### src/rtl/regfile_wb_arbiter_pkg.sv
// Shared core definitions for the register-file write side: widths, the x0 address
// and the writeback request record used by stage 3 and the register file.
package regfile_wb_arbiter_pkg;

    localparam int XLEN       = 32;
    localparam int REG_ADDR_W = 5;
    localparam logic [REG_ADDR_W-1:0] REG_ZERO = 5'd0;

    typedef struct packed {
        logic                  valid;
        logic [REG_ADDR_W-1:0] rd;
        logic [XLEN-1:0]       data;
    } wb_req_t;

endpackage

### src/rtl/regfile_wb_arbiter_wb_fifo.sv
// In-order buffer for long-latency completions, with a per-entry valid/rd view
// so the top level can detect pending writes to decode-stage source registers.
module wb_fifo
    import regfile_wb_arbiter_pkg::REG_ADDR_W;
#(
    parameter int DEPTH = 2,
    parameter int DW    = 32
) (
    input  logic                        clk_i,
    input  logic                        rst_i,
    input  logic                        push_i,
    input  logic [REG_ADDR_W-1:0]       push_rd_i,
    input  logic [DW-1:0]               push_data_i,
    input  logic                        pop_i,
    output logic [REG_ADDR_W-1:0]       head_rd_o,
    output logic [DW-1:0]               head_data_o,
    output logic                        full_o,
    output logic                        empty_o,
    output logic [$clog2(DEPTH):0]      count_o,
    output logic [DEPTH-1:0]            ent_valid_o,
    output logic [DEPTH*REG_ADDR_W-1:0] ent_rd_o
);

    localparam int PW = $clog2(DEPTH);
    localparam int CW = PW + 1;

    logic [PW-1:0]         wptr_q, wptr_d;
    logic [PW-1:0]         rptr_q, rptr_d;
    logic [CW-1:0]         count_q, count_d;
    logic [DEPTH-1:0]      valid_q, valid_d;
    logic [REG_ADDR_W-1:0] rd_mem   [DEPTH];
    logic [DW-1:0]         data_mem [DEPTH];
    logic                  push_eff, pop_eff;

    assign full_o   = (count_q == CW'(DEPTH));
    assign empty_o  = (count_q == '0);
    assign push_eff = push_i && !full_o;
    assign pop_eff  = pop_i && !empty_o;

    always_comb begin
        wptr_d  = wptr_q;
        rptr_d  = rptr_q;
        valid_d = valid_q;
        if (pop_eff) begin
            valid_d[rptr_q] = 1'b0;
            rptr_d          = rptr_q + PW'(1);
        end
        if (push_eff) begin
            valid_d[wptr_q] = 1'b1;
            wptr_d          = wptr_q + PW'(1);
        end
        count_d = count_q + CW'(push_eff) - CW'(pop_eff);
    end

    always_ff @(posedge clk_i or posedge rst_i) begin
        if (rst_i) begin
            wptr_q  <= '0;
            rptr_q  <= '0;
            count_q <= '0;
            valid_q <= '0;
        end else begin
            wptr_q  <= wptr_d;
            rptr_q  <= rptr_d;
            count_q <= count_d;
            valid_q <= valid_d;
        end
    end

    // Payload needs no reset: valid_q gates every consumer.
    always_ff @(posedge clk_i) begin
        if (push_eff) begin
            rd_mem[wptr_q]   <= push_rd_i;
            data_mem[wptr_q] <= push_data_i;
        end
    end

    assign head_rd_o   = rd_mem[rptr_q];
    assign head_data_o = data_mem[rptr_q];
    assign count_o     = count_q;
    assign ent_valid_o = valid_q;

    for (genvar i = 0; i < DEPTH; i++) begin : g_ent
        assign ent_rd_o[i*REG_ADDR_W +: REG_ADDR_W] = rd_mem[i];
    end

endmodule

### src/rtl/regfile_wb_arbiter.sv
// Merges stage-3 writebacks and buffered long-latency completions onto the single
// register-file write port, with busy flags and anti-starvation stalls.
module regfile_wb_arbiter
    import regfile_wb_arbiter_pkg::REG_ADDR_W, regfile_wb_arbiter_pkg::REG_ZERO;
#(
    parameter int DEPTH        = 2,
    parameter int STARVE_LIMIT = 4,
    parameter int XLEN         = regfile_wb_arbiter_pkg::XLEN
) (
    input  logic                  clk,
    input  logic                  reset,
    input  logic                  pipe_wen,
    input  logic [REG_ADDR_W-1:0] pipe_rd,
    input  logic [XLEN-1:0]       pipe_wdata,
    output logic                  pipe_stall,
    input  logic                  lu_valid,
    input  logic [REG_ADDR_W-1:0] lu_rd,
    input  logic [XLEN-1:0]       lu_wdata,
    output logic                  lu_ready,
    input  logic [REG_ADDR_W-1:0] rs1_addr,
    input  logic [REG_ADDR_W-1:0] rs2_addr,
    output logic                  rs1_busy,
    output logic                  rs2_busy,
    output logic                  RegWEn,
    output logic [REG_ADDR_W-1:0] rd_addr,
    output logic [XLEN-1:0]       wdata
);

    localparam int SW = $clog2(STARVE_LIMIT + 1);

    logic                        fifo_push, fifo_pop;
    logic [REG_ADDR_W-1:0]       head_rd;
    logic [XLEN-1:0]             head_data;
    logic                        fifo_full, fifo_empty;
    logic [$clog2(DEPTH):0]      fifo_count;
    logic [DEPTH-1:0]            ent_valid;
    logic [DEPTH*REG_ADDR_W-1:0] ent_rd;

    logic                  regwen_q, regwen_d;
    logic [REG_ADDR_W-1:0] rd_addr_q, rd_addr_d;
    logic [XLEN-1:0]       wdata_q, wdata_d;
    logic [SW-1:0]         starve_q, starve_d;
    logic                  pipe_req, starved;
    logic                  rs1_hit, rs2_hit;

    assign lu_ready  = !fifo_full;
    // Writes to x0 complete the handshake but are never stored.
    assign fifo_push = lu_valid && lu_ready && (lu_rd != REG_ZERO);
    assign pipe_req  = pipe_wen && (pipe_rd != REG_ZERO);
    assign starved   = !fifo_empty && (starve_q >= SW'(STARVE_LIMIT));

    wb_fifo #(.DEPTH(DEPTH), .DW(XLEN)) u_fifo (
        .clk_i       (clk),
        .rst_i       (reset),
        .push_i      (fifo_push),
        .push_rd_i   (lu_rd),
        .push_data_i (lu_wdata),
        .pop_i       (fifo_pop),
        .head_rd_o   (head_rd),
        .head_data_o (head_data),
        .full_o      (fifo_full),
        .empty_o     (fifo_empty),
        .count_o     (fifo_count),
        .ent_valid_o (ent_valid),
        .ent_rd_o    (ent_rd)
    );

    always_comb begin
        regwen_d   = 1'b0;
        rd_addr_d  = rd_addr_q;
        wdata_d    = wdata_q;
        fifo_pop   = 1'b0;
        pipe_stall = 1'b0;
        starve_d   = starve_q;
        if (starved) begin
            fifo_pop   = 1'b1;
            pipe_stall = pipe_req;
            regwen_d   = 1'b1;
            rd_addr_d  = head_rd;
            wdata_d    = head_data;
        end else if (pipe_req) begin
            regwen_d  = 1'b1;
            rd_addr_d = pipe_rd;
            wdata_d   = pipe_wdata;
            if (!fifo_empty && (starve_q < SW'(STARVE_LIMIT))) begin
                starve_d = starve_q + SW'(1);
            end
        end else if (!fifo_empty) begin
            fifo_pop  = 1'b1;
            regwen_d  = 1'b1;
            rd_addr_d = head_rd;
            wdata_d   = head_data;
        end
        if (fifo_empty || fifo_pop) begin
            starve_d = '0;
        end
    end

    always_ff @(posedge clk or posedge reset) begin
        if (reset) begin
            regwen_q  <= 1'b0;
            rd_addr_q <= '0;
            wdata_q   <= '0;
            starve_q  <= '0;
        end else begin
            regwen_q  <= regwen_d;
            rd_addr_q <= rd_addr_d;
            wdata_q   <= wdata_d;
            starve_q  <= starve_d;
        end
    end

    always_comb begin
        rs1_hit = 1'b0;
        rs2_hit = 1'b0;
        for (int i = 0; i < DEPTH; i++) begin
            if (ent_valid[i] && (ent_rd[i*REG_ADDR_W +: REG_ADDR_W] == rs1_addr)) rs1_hit = 1'b1;
            if (ent_valid[i] && (ent_rd[i*REG_ADDR_W +: REG_ADDR_W] == rs2_addr)) rs2_hit = 1'b1;
        end
        if (regwen_q && (rd_addr_q == rs1_addr)) rs1_hit = 1'b1;
        if (regwen_q && (rd_addr_q == rs2_addr)) rs2_hit = 1'b1;
    end

    assign rs1_busy = (rs1_addr != REG_ZERO) && rs1_hit;
    assign rs2_busy = (rs2_addr != REG_ZERO) && rs2_hit;

    assign RegWEn  = regwen_q;
    assign rd_addr = rd_addr_q;
    assign wdata   = wdata_q;

endmodule

### config.mk
export PLATFORM = asap7
export DESIGN_NAME = regfile_wb_arbiter
export DESIGN_NICKNAME = d
export VERILOG_FILES = /design/src/rtl/regfile_wb_arbiter_pkg.sv /design/src/rtl/regfile_wb_arbiter_wb_fifo.sv /design/src/rtl/regfile_wb_arbiter.sv
export SDC_FILE = /design/constraint.sdc
export NUM_CORES = 1
export LEC_CHECK = 0
export BUFFER_PORTS_ARGS = -buffer_cell BUFx2_ASAP7_75t_R
export CAP_MARGIN = 20
export CORE_ASPECT_RATIO = 0.5
export CORE_MARGIN = 2
export CORE_UTILIZATION = 60
export CORNER = TC
export CTS_BUF_LIST = BUFx16f_ASAP7_75t_R
export DETAILED_ROUTE_END_ITERATION = 8
export GPL_TIMING_DRIVEN = 0
export PLACE_DENSITY = 0.87
export SETUP_SLACK_MARGIN = 5.0
export SYNTH_ARGS = -nofsm -noshare
export SYNTH_HDL_FRONTEND = slang
export SYNTH_SLANG_ARGS = --single-unit
### constraint.sdc
# times in ps, capacitances in fF
create_clock -name clk -period 404 [get_ports clk]
set_input_delay 60.6 -clock clk [delete_from_list [all_inputs] [get_ports clk]]
set_output_delay 60.6 -clock clk [all_outputs]
set_load 2 [all_outputs]
==> impl_metrics.toml, run 1 <==
[sta]
relSlewSlack = 0.648
holdWs_ps = 25.2
worstMarginPinSlew_ps = 112
fin_crit_sh = 0.804
setup_tns_ps = 0
rsz0062_at_grt = "no"
layout_setup_ws_ps = 79.0
setup_viol = 0
hold_viol = 0
slew_viol_final = 0
period_minus_slack_ps = 325
fin_skew_ps = 5.27
max_freq_mhz = 3080

[logic_synthesis]
synthArstFlopShare = 0.388
synth_cells = 593
ys_seq_area_frac = 0.463
ys_ff_latch = 121
ys_warn_count = 1
synth_area_sq_um = 85.0
avgSynthCellArea_sq_um = 0.143
synth_top_area_share = 0.254
yosys-top-cells-count = "86 x INVx1, 78 x OA21x2, 74 x DFFHQNx1"
synth.distinct_cells = 30
synth.most_common_cell = "INVx1"
synthFlopType = "DFFHQNx1"
yosysTopAreaCell = "DFFHQNx1"
ys_top_cells_by_area = "DFFHQNx1 25%, DFFASRHQNx1 21%, OA21x2 9.4%"

[floorplan]
dieHeight_um = 12.4
die_x_um = 20.8
num_io_pins = 130
rows = 30
start_util = 0.627
core_sq_um = 136
fp.dieArea_sq_um = 259

[final_layout]
final_nets = 876
syn2layout_area_growth_pct = 23.5
final_cell_area_sq_um = 105
diodes = 0
drive_above_1_share = 0.449

[clock_network]
cts_buffers = 17
clk_pin_slew_ps = 12
clk_latency_ps = 58
postCtsSetupBuffers = 0
cts_tree = "built"
holdBufCountCts = 0
root_buffer = "BUFx16f"
clk_path_buf_depth = 2
cts.sinks = 121
post_cts_resized = 0
cts_max_level = 4

[placed_design]
place.gp.congestion = 0.568
io_buffers = 129
place_ws_ps = 107
hpwl_um = 1550
dpl-instance-area_sq_um = 98.5

[route]
post-route-drc-count = 0
first_pass_iters = 4
route.vias.total = 6575
drtAntennaViolNets = 0
viasPerCell = 7.64
avgRoutedWirePerCell_um = 2.40
initialDrtViolationCount = 184
routed_wl_um = 2070

[critical_path]
required_ps = 343
crit_path_top_delay_cell = "DFFHQNx1"
worst_ep_arrival_time_ps = 264
end_kind = "output pin"
setup.worst_path.class = "flop to output pin"
cp-start-kind = "flop"
critPathMaxFanout = 4
path_cells = "XOR2x2, AND4x1, AO22x1, OA21x2, BUFx2"
cpPeakStageDelay_ps = 69

[global_route]
grt_pass1_wl_um = 3180
grt_pass1_vias = 6043
grt_start_max_net_pins = 26
grt_usage = 0.0964
overflow = 0

[job]
drv_cap = 0

[hold_path]
hold_path.class = "primary input to flop"

[power_and_ir_drop]
p_leak_nw = 80.1
vdd_drop_max_mv = 7.75
powerDensity_nw_per_um2 = 20900

[outcome]
outcome = "complete, no violations"
[per-stage QoR]
step | util | std cells | total power [mW]
floorplan | - | 639 | 1.53
global placement | 0.724 | 828 | 1.70
detailed placement | 0.727 | 829 | 1.72
CTS | 0.775 | 861 | 2.19
global route | 0.775 | 861 | 2.26
finish | 0.775 | 861 | 2.20
[layer usage]
metal,share of wire,routed length [um],track usage
M2,0.36,745,0.219
M3,0.44,903,0.177
M4,0.13,268,0.0337
M5,0.072,148,0.0439
M6,0,0,0
M7,0,0,0
[worst max-delay path, delay by kind of cell, from the launching register on]
family	cells	cell delay [ps]
AOI/OAI and AO/OA	2	44
xor gates and xnor gates	1	42
buffers and inverters	1	20
DFF	1	69
and+or+nand+nor	1	30
[final timing paths]
path | slack (ps) | from | cells past startpoint | endpoint
max | 79 | u_fifo.rd_mem[0][4] | 5 | rs1_busy
min | 25 | lu_wdata[19] | 2 | u_fifo.data_mem[0][19]
max reg2reg | 114 | u_fifo.count_o[1] | 6 | u_fifo.data_mem[1][14]
min reg2reg | 67 | u_fifo.data_mem[1][23] | 2 | u_fifo.data_mem[1][23]
max in group asynchronous | 296 | reset | 3 | wdata[26]
min in group asynchronous | 27 | reset | 2 | wdata[7]
[cell type report]
cell class / instances / area [sq um]
plain buffers: 46 / 3.65
well taps: 60 / 1.75
fillers: 653 / 30.5
repair buffers: 130 / 9.72
multi-input cells: 339 / 38.2
flip-flops and latches: 121 / 39.4
clock buffers: 17 / 5.45
clock inverters: 15 / 1.06
inverters: 86 / 3.78
tie cells: 47 / 2.06
[kinds of logic (layout without fill, tap and decap cells)]
group / Yosys count / after routing / share of synthesized area
other cells: 1 / 47 / 0.000514
simple gates: 105 / 105 / 0.112
xor+xnor: 29 / 29 / 0.0547
compound gates: 205 / 205 / 0.282
buf+inv: 132 / 294 / 0.0871
flops: 121 / 121 / 0.463
[sequential cells by signal, indices dropped and copies added (netlist names)]
| signal | flops |
|---|---|
| RegWEn | 1 |
| rd_addr | 5 |
| starve_q | 3 |
| u_fifo.count_o | 2 |
| u_fifo.data_mem | 64 |
| u_fifo.ent_valid_o | 2 |
| u_fifo.rd_mem | 10 |
| u_fifo.rptr_q | 1 |
| u_fifo.wptr_q | 1 |
| wdata | 32 |
[cells in the final DEF, fill, tap and decap left out, types with 3 or more instances in the layout]
cell type    instances
BUFx16f             18
DFFASRHQNx1         47
AND2x2               5
OR3x1               37
TIEHIx1             47
OA21x2              78
OR5x1                3
NOR2x1               3
BUFx3               10
INVx1               88
AOI21x1             38
AND4x1               7
AO21x1              42
AND3x1               7
INVx4                3
BUFx2              163
XNOR2x2              3
XOR2x2              26
INVx3                4
OA222x2             38
INVx2                4
AO22x1               3
DFFHQNx1            74
NAND2x1             38
[report_power, final]
group          total, mW  switching, mW  internal (mW)
Sequential         0.767          0.108          0.659
Combinational      0.953          0.462          0.490
Clock              0.476          0.177          0.299
Total               2.20          0.747           1.45
(Power assumes the default switching activity.)
==> inputs of run 2 (changes only) <==
- CORE_UTILIZATION: 60 -> 51
- PLACE_DENSITY: 0.87 -> 0.79
- clock period: 404 -> 282 ps (I/O delays scaled with it)
==> run 2 against run 1 <==
Net effect:
- the run now ends with setup timing unresolved
- register-to-register slack lost 110 ps
- sequential power up 43%
- combinational power up 45%
- sequential share of layout area fell by 0.77 points
- die area up 13%
- worst setup slack worse by 100 ps
- cell count grew 0.81%
- first-iteration DRC count fell by 11%
- worst hold slack got worse by 19 ps
- critical path depth unchanged
- power grew 50%
- critical endpoint unchanged
- largest power group unchanged
==> impl_metrics.toml, run 2 (synthesized netlist as in run 1, its figures left out) <==
[global_route]
grt_pass1_wl_um = 3250
overflow = 0
grt_start_max_net_pins = 25
grt_usage = 0.0859
grt_pass1_vias = 6181

[critical_path]
cpLargestDelayFamily = "flip-flops"
cpPeakStageDelay_ps = 69
path_cells = "XOR2x2, AND4x1, AND3x1, OA21x2, BUFx6f"
reg2reg_depth = 5
setup.worst_path.class = "flop to output pin"
critPathMaxFanout = 3
worst_ep_arrival_time_ps = 264
cp-start-kind = "flop"
end_kind = "output pin"
required_ps = 240
crit_path_top_delay_cell = "DFFASRHQNx1"
cp_num_cells = 5
path_buf_inv = 1

[sta]
fin_skew_ps = 5.14
rsz0062_at_grt = "yes"
worstMarginPinSlew_ps = 113
layout_setup_ws_ps = -24.1
slew_viol_final = 0
fin_crit_sh = 1.09
period_minus_slack_ps = 306
relSlewSlack = 0.647
holdWs_ps = 5.91
hold_viol = 0
setup_tns_ps = -44.4
setup_viol = 2
max_freq_mhz = 3270

[route]
avgRoutedWirePerCell_um = 2.43
first_pass_iters = 4
wl_m2_um = 820
wl_m3_um = 926
routed_wl_um = 2110
drtAntennaViolNets = 0
routed-wl-m4_um = 217
viasPerCell = 7.67
post-route-drc-count = 0
initialDrtViolationCount = 163
route.vias.total = 6656

[placed_design]
place_ws_ps = -2.83
io_buffers = 129
place.gp.congestion = 0.564
hpwl_um = 1560
dp_cells = 835

[floorplan]
dieHeight_um = 13.1
fp.dieArea_sq_um = 292
core_sq_um = 162
start_util = 0.524
rows = 33
num_io_pins = 130
die_x_um = 22.3

[hold_path]
hold_path.class = "primary input to flop"
hold_path_depth = 2

[power_and_ir_drop]
p_int_mw = 2.20
clkPwrFrac = 0.247
power_mw = 3.29
seq_power_share = 0.334
net-switching-power_mw = 1.09
pwr-share-comb = 0.419
swShare = 0.330
powerDensity_nw_per_um2 = 30700
p_leak_nw = 83.6
vdd_drop_max_mv = 13.7

[final_layout]
nFillCells = 835
finalNonFillerCells = 868
final_nets = 877
syn2layout_area_growth_pct = 26.1
top_register = "u_fifo.data_mem"
final_cell_mix = "155 x BUFx2, 85 x INVx1, 78 x OA21x2"
largest_reg_flops = 64
drive_above_1_share = 0.455
layout_commonest_cell = "BUFx2"
diodes = 0

[clock_network]
cts.sinks = 121
cts_tree = "built"
clk_pin_slew_ps = 12
clk_latency_ps = 59
cts_max_level = 4
cts_buffers = 17
root_buffer = "BUFx16f"
clk_path_buf_depth = 2

[outcome]
violations = "setup timing"
outcome = "complete, but fails checks"

[job]
drv_cap = 0
[run 2: cell types whose count changed in the layout (fill, tap and decap cells not counted)]
| cell | delta |
|---|---|
| INVx6 | +1 |
| INVx1 | -3 |
| INVx3 | -1 |
| BUFx4f | +1 |
| INVx4 | -3 |
| BUFx16f | +5 |
| CKINVDCx5p33 | +1 |
| BUFx6f | +3 |
| BUFx3 | +5 |
| NAND2x2 | +1 |
| BUFx2 | -8 |
| NAND2x1 | -1 |
[run 2: timing repair]
item | in CTS | in global routing
pin swaps | 5 | 4
gates resized for setup | 6 | 9
hold buffers | 0 | 0
setup endpoints to repair | 23 | 24
setup buffers | 0 | 1
[run 2: routing by layer]
layer  global-route usage  share of wire  up-vias
M4                 0.0307           0.10      110
M5                 0.0392          0.067        2
M2                  0.197           0.39     3657
M3                  0.155           0.44      483
M1                      -              -     2404
M6                      0              0        0
M7                      0              0        -
[run 2: final cells by class]
class                      count  area [sq um]  share of cell area
buffer                        46          3.82              0.0356
clock buffer                  22          7.06              0.0658
clock inverter                10          1.02             0.00951
inverter                      86          3.79              0.0353
multi-input combinational    339          38.2               0.357
sequential                   121          39.4               0.367
tap                           66          1.92              0.0179
tie                           47          2.06              0.0192
timing repair buffer         131          9.96              0.0928
[run 2: worst register-to-register path: stages (launching register included)]
cell and delay [ps]:
DFFASRHQNx1 79, INVx2 24, AOI221x1 38, BUFx6f 37, BUFx3 38, XNOR2x2 36
[run 2: final timing paths]
| path | startpoint | endpoint | slack, ps |
|---|---|---|---|
| max in group asynchronous | reset | wdata[19] | 189 |
| max | rd_addr[2] | rs1_busy | -24 |
| max reg2reg | u_fifo.count_o[1] | u_fifo.wptr_q | 9 |
| min | lu_wdata[3] | u_fifo.data_mem[0][3] | 6 |
| min in group asynchronous | reset | wdata[5] | 8 |
| min reg2reg | u_fifo.data_mem[1][5] | u_fifo.data_mem[1][5] | 67 |
[run 2: power by group through the flow]
stage	Clock (mW)	Sequential [mW]	Combinational [mW]
floorplan	0	1.09	1.11
global placement	0	1.11	1.34
detailed placement	0	1.11	1.36
CTS	0.816	1.10	1.37
global route	0.833	1.11	1.45
finish	0.814	1.10	1.38
[run 2: through the flow]
stage | area, sq um | utilization
6_report | 107 | 0.662
5_1_grt | 107 | 0.662
3_5_place_dp | 98.7 | 0.609
2_1_floorplan | 87.0 | -
3_3_place_gp | 98.4 | 0.607
4_1_cts | 107 | 0.660
==> inputs of run 3 (changes only) <==
- GPL_TIMING_DRIVEN: 0 -> 1
- PLACE_DENSITY: 0.79 -> 0.85
==> run 3 against run 2 <==
Net effect:
- the flow still finishes with violations (setup timing)
- critical path depth did not move
- first-iteration DRC count rose by 4.9%
- clock skew increased by 1.8 ps
- sequential cell count unchanged
- largest power group unchanged
- utilization shrank 1.4 points
- design area decreased by 2.1%
==> impl_metrics.toml, run 3 (synthesized netlist as in run 1, its figures left out) <==
[outcome]
outcome = "complete, but fails checks"
violations = "setup timing"

[power_and_ir_drop]
powerDensity_nw_per_um2 = 30200
p_int_mw = 2.12
clkPwrFrac = 0.234
swShare = 0.331
seq_power_share = 0.345
pwr-share-comb = 0.421
p_leak_nw = 80.8
net-switching-power_mw = 1.05
vdd_drop_max_mv = 13.0

[critical_path]
required_ps = 240
setup.worst_path.class = "flop to output pin"
cp-startpoint = "rd_addr[4]"
crit_path_top_delay_cell = "DFFASRHQNx1"
worst_ep_arrival_time_ps = 262
cp-start-kind = "flop"
path_buf_inv = 1
critPathMaxFanout = 3
cpLargestDelayFamily = "flip-flops"
cpPeakStageDelay_ps = 70
end_kind = "output pin"
path_cells = "XOR2x2, AND4x1, AND3x1, OA21x2, BUFx6f"
rr_startpoint = "u_fifo.count_o[0]"

[hold_path]
hold_path.class = "primary input to flop"
worstHoldStart = "lu_wdata[11]"

[floorplan]
rows = 33
dieHeight_um = 13.1
start_util = 0.524
die_x_um = 22.3
core_sq_um = 162
num_io_pins = 130
fp.dieArea_sq_um = 292

[final_layout]
final_util = 0.647
final_cell_area_sq_um = 105
final_nets = 854
final_cell_mix = "127 x BUFx2, 85 x INVx1, 78 x OA21x2"
top_register = "u_fifo.data_mem"
largest_reg_flops = 64
drive_above_1_share = 0.439
syn2layout_area_growth_pct = 23.4
nFillCells = 791
diodes = 0
layout_commonest_cell = "BUFx2"

[clock_network]
clk_pin_slew_ps = 11
cts_buffers = 17
root_buffer = "BUFx16f"
cts.sinks = 121
cts_tree = "built"
cts_max_level = 4
clk_path_buf_depth = 2
clk_latency_ps = 58

[placed_design]
place.gp.congestion = 0.563
dpl-instance-area_sq_um = 97.0
place_ws_ps = 18.1
io_buffers = 129
hpwl_um = 1410

[route]
route.vias.total = 6319
avgRoutedWirePerCell_um = 2.31
first_pass_iters = 4
routed_wl_um = 1950
initialDrtViolationCount = 171
drtAntennaViolNets = 0
viasPerCell = 7.48
post-route-drc-count = 0

[global_route]
grt.busiest_layer = "M2"
grt_pass1_wl_um = 3030
use_m4 = 0.0337
grt_usage = 0.0795
grt_start_max_net_pins = 48
grtUsagem2 = 0.162
grt_pass1_vias = 5910
overflow = 0
use_m3 = 0.154

[sta]
rsz0062_at_grt = "yes"
fin_crit_sh = 1.08
relSlewSlack = 0.494
holdWs_ps = 5.96
fin_skew_ps = 6.98
period_minus_slack_ps = 305
slew_viol_final = 0
worstMarginPinSlew_ps = 162
max_freq_mhz = 3280
setup_viol = 2
hold_viol = 0
layout_setup_ws_ps = -22.6

[job]
drv_cap = 0
==> run 3: cell count changes in the layout (fill, tap and decap cells not counted) <==
cell     previous run  this run
BUFx6f              5        10
INVx5               2         3
INVx4               0         1
BUFx16f            23        19
BUFx4f              1         0
BUFx2             155       127
INVx3               3         2
INVx2               4         6
BUFx3              15        17
==> run 3: per-layer routing <==
| layer | vias to the layer above | wire (um) |
|---|---|---|
| M5 | 2 | 137 |
| M7 | - | 0 |
| M4 | 111 | 235 |
| M6 | 0 | 0 |
| M3 | 432 | 932 |
| M2 | 3416 | 649 |
| M1 | 2358 | - |
==> run 3: path summary, 6_finish.rpt <==
path                                           to  slack (ps)  cells past startpoint
setup / recovery                         rs1_busy         -23                      5
hold / removal             u_fifo.data_mem[0][11]           6                      2
setup reg to reg           u_fifo.data_mem[1][20]          18                      5
hold reg to reg            u_fifo.data_mem[1][13]          67                      2
max in group asynchronous               wdata[15]         207                      3
min in group asynchronous               wdata[23]          24                      3
==> run 3: final cells by class <==
| cell class | count | area [sq um] | area share |
|---|---|---|---|
| clock buffer | 19 | 6.09 | 0.0581 |
| clock inverter | 13 | 1.27 | 0.0121 |
| inverter | 86 | 3.78 | 0.0360 |
| multi-input combinational | 339 | 38.2 | 0.364 |
| sequential | 121 | 39.4 | 0.375 |
| tap | 66 | 1.92 | 0.0183 |
| tie | 47 | 2.06 | 0.0196 |
| timing repair buffer | 154 | 12.2 | 0.116 |
==> run 3: power groups by stage <==
| stage | sequential [mW] | clock, mW | combinational, mW |
|---|---|---|---|
| floorplan | 1.09 | 0 | 1.11 |
| global placement | 1.11 | 0 | 1.29 |
| detailed placement | 1.11 | 0 | 1.31 |
| CTS | 1.09 | 0.742 | 1.33 |
| global route | 1.11 | 0.762 | 1.40 |
| finish | 1.09 | 0.742 | 1.34 |
==> run 3: per-stage QoR <==
step                      setup TNS [ps]  power (mW)  cells
after detailed placement               0        2.42    808
final                              -44.2        3.17    845
after floorplan                        0        2.20    639
after global routing               -58.6        3.27    845
after global placement                 0        2.40    808
after CTS                          -44.4        3.17    843
==> run 3: repair_timing <==
item | 4_1_cts | 5_1_grt
setup buffers | 3 | 2
resized for setup | 4 | 1
pin swaps | 9 | 0
hold buffers | 0 | 0
setup endpoints to repair | 3 | 3
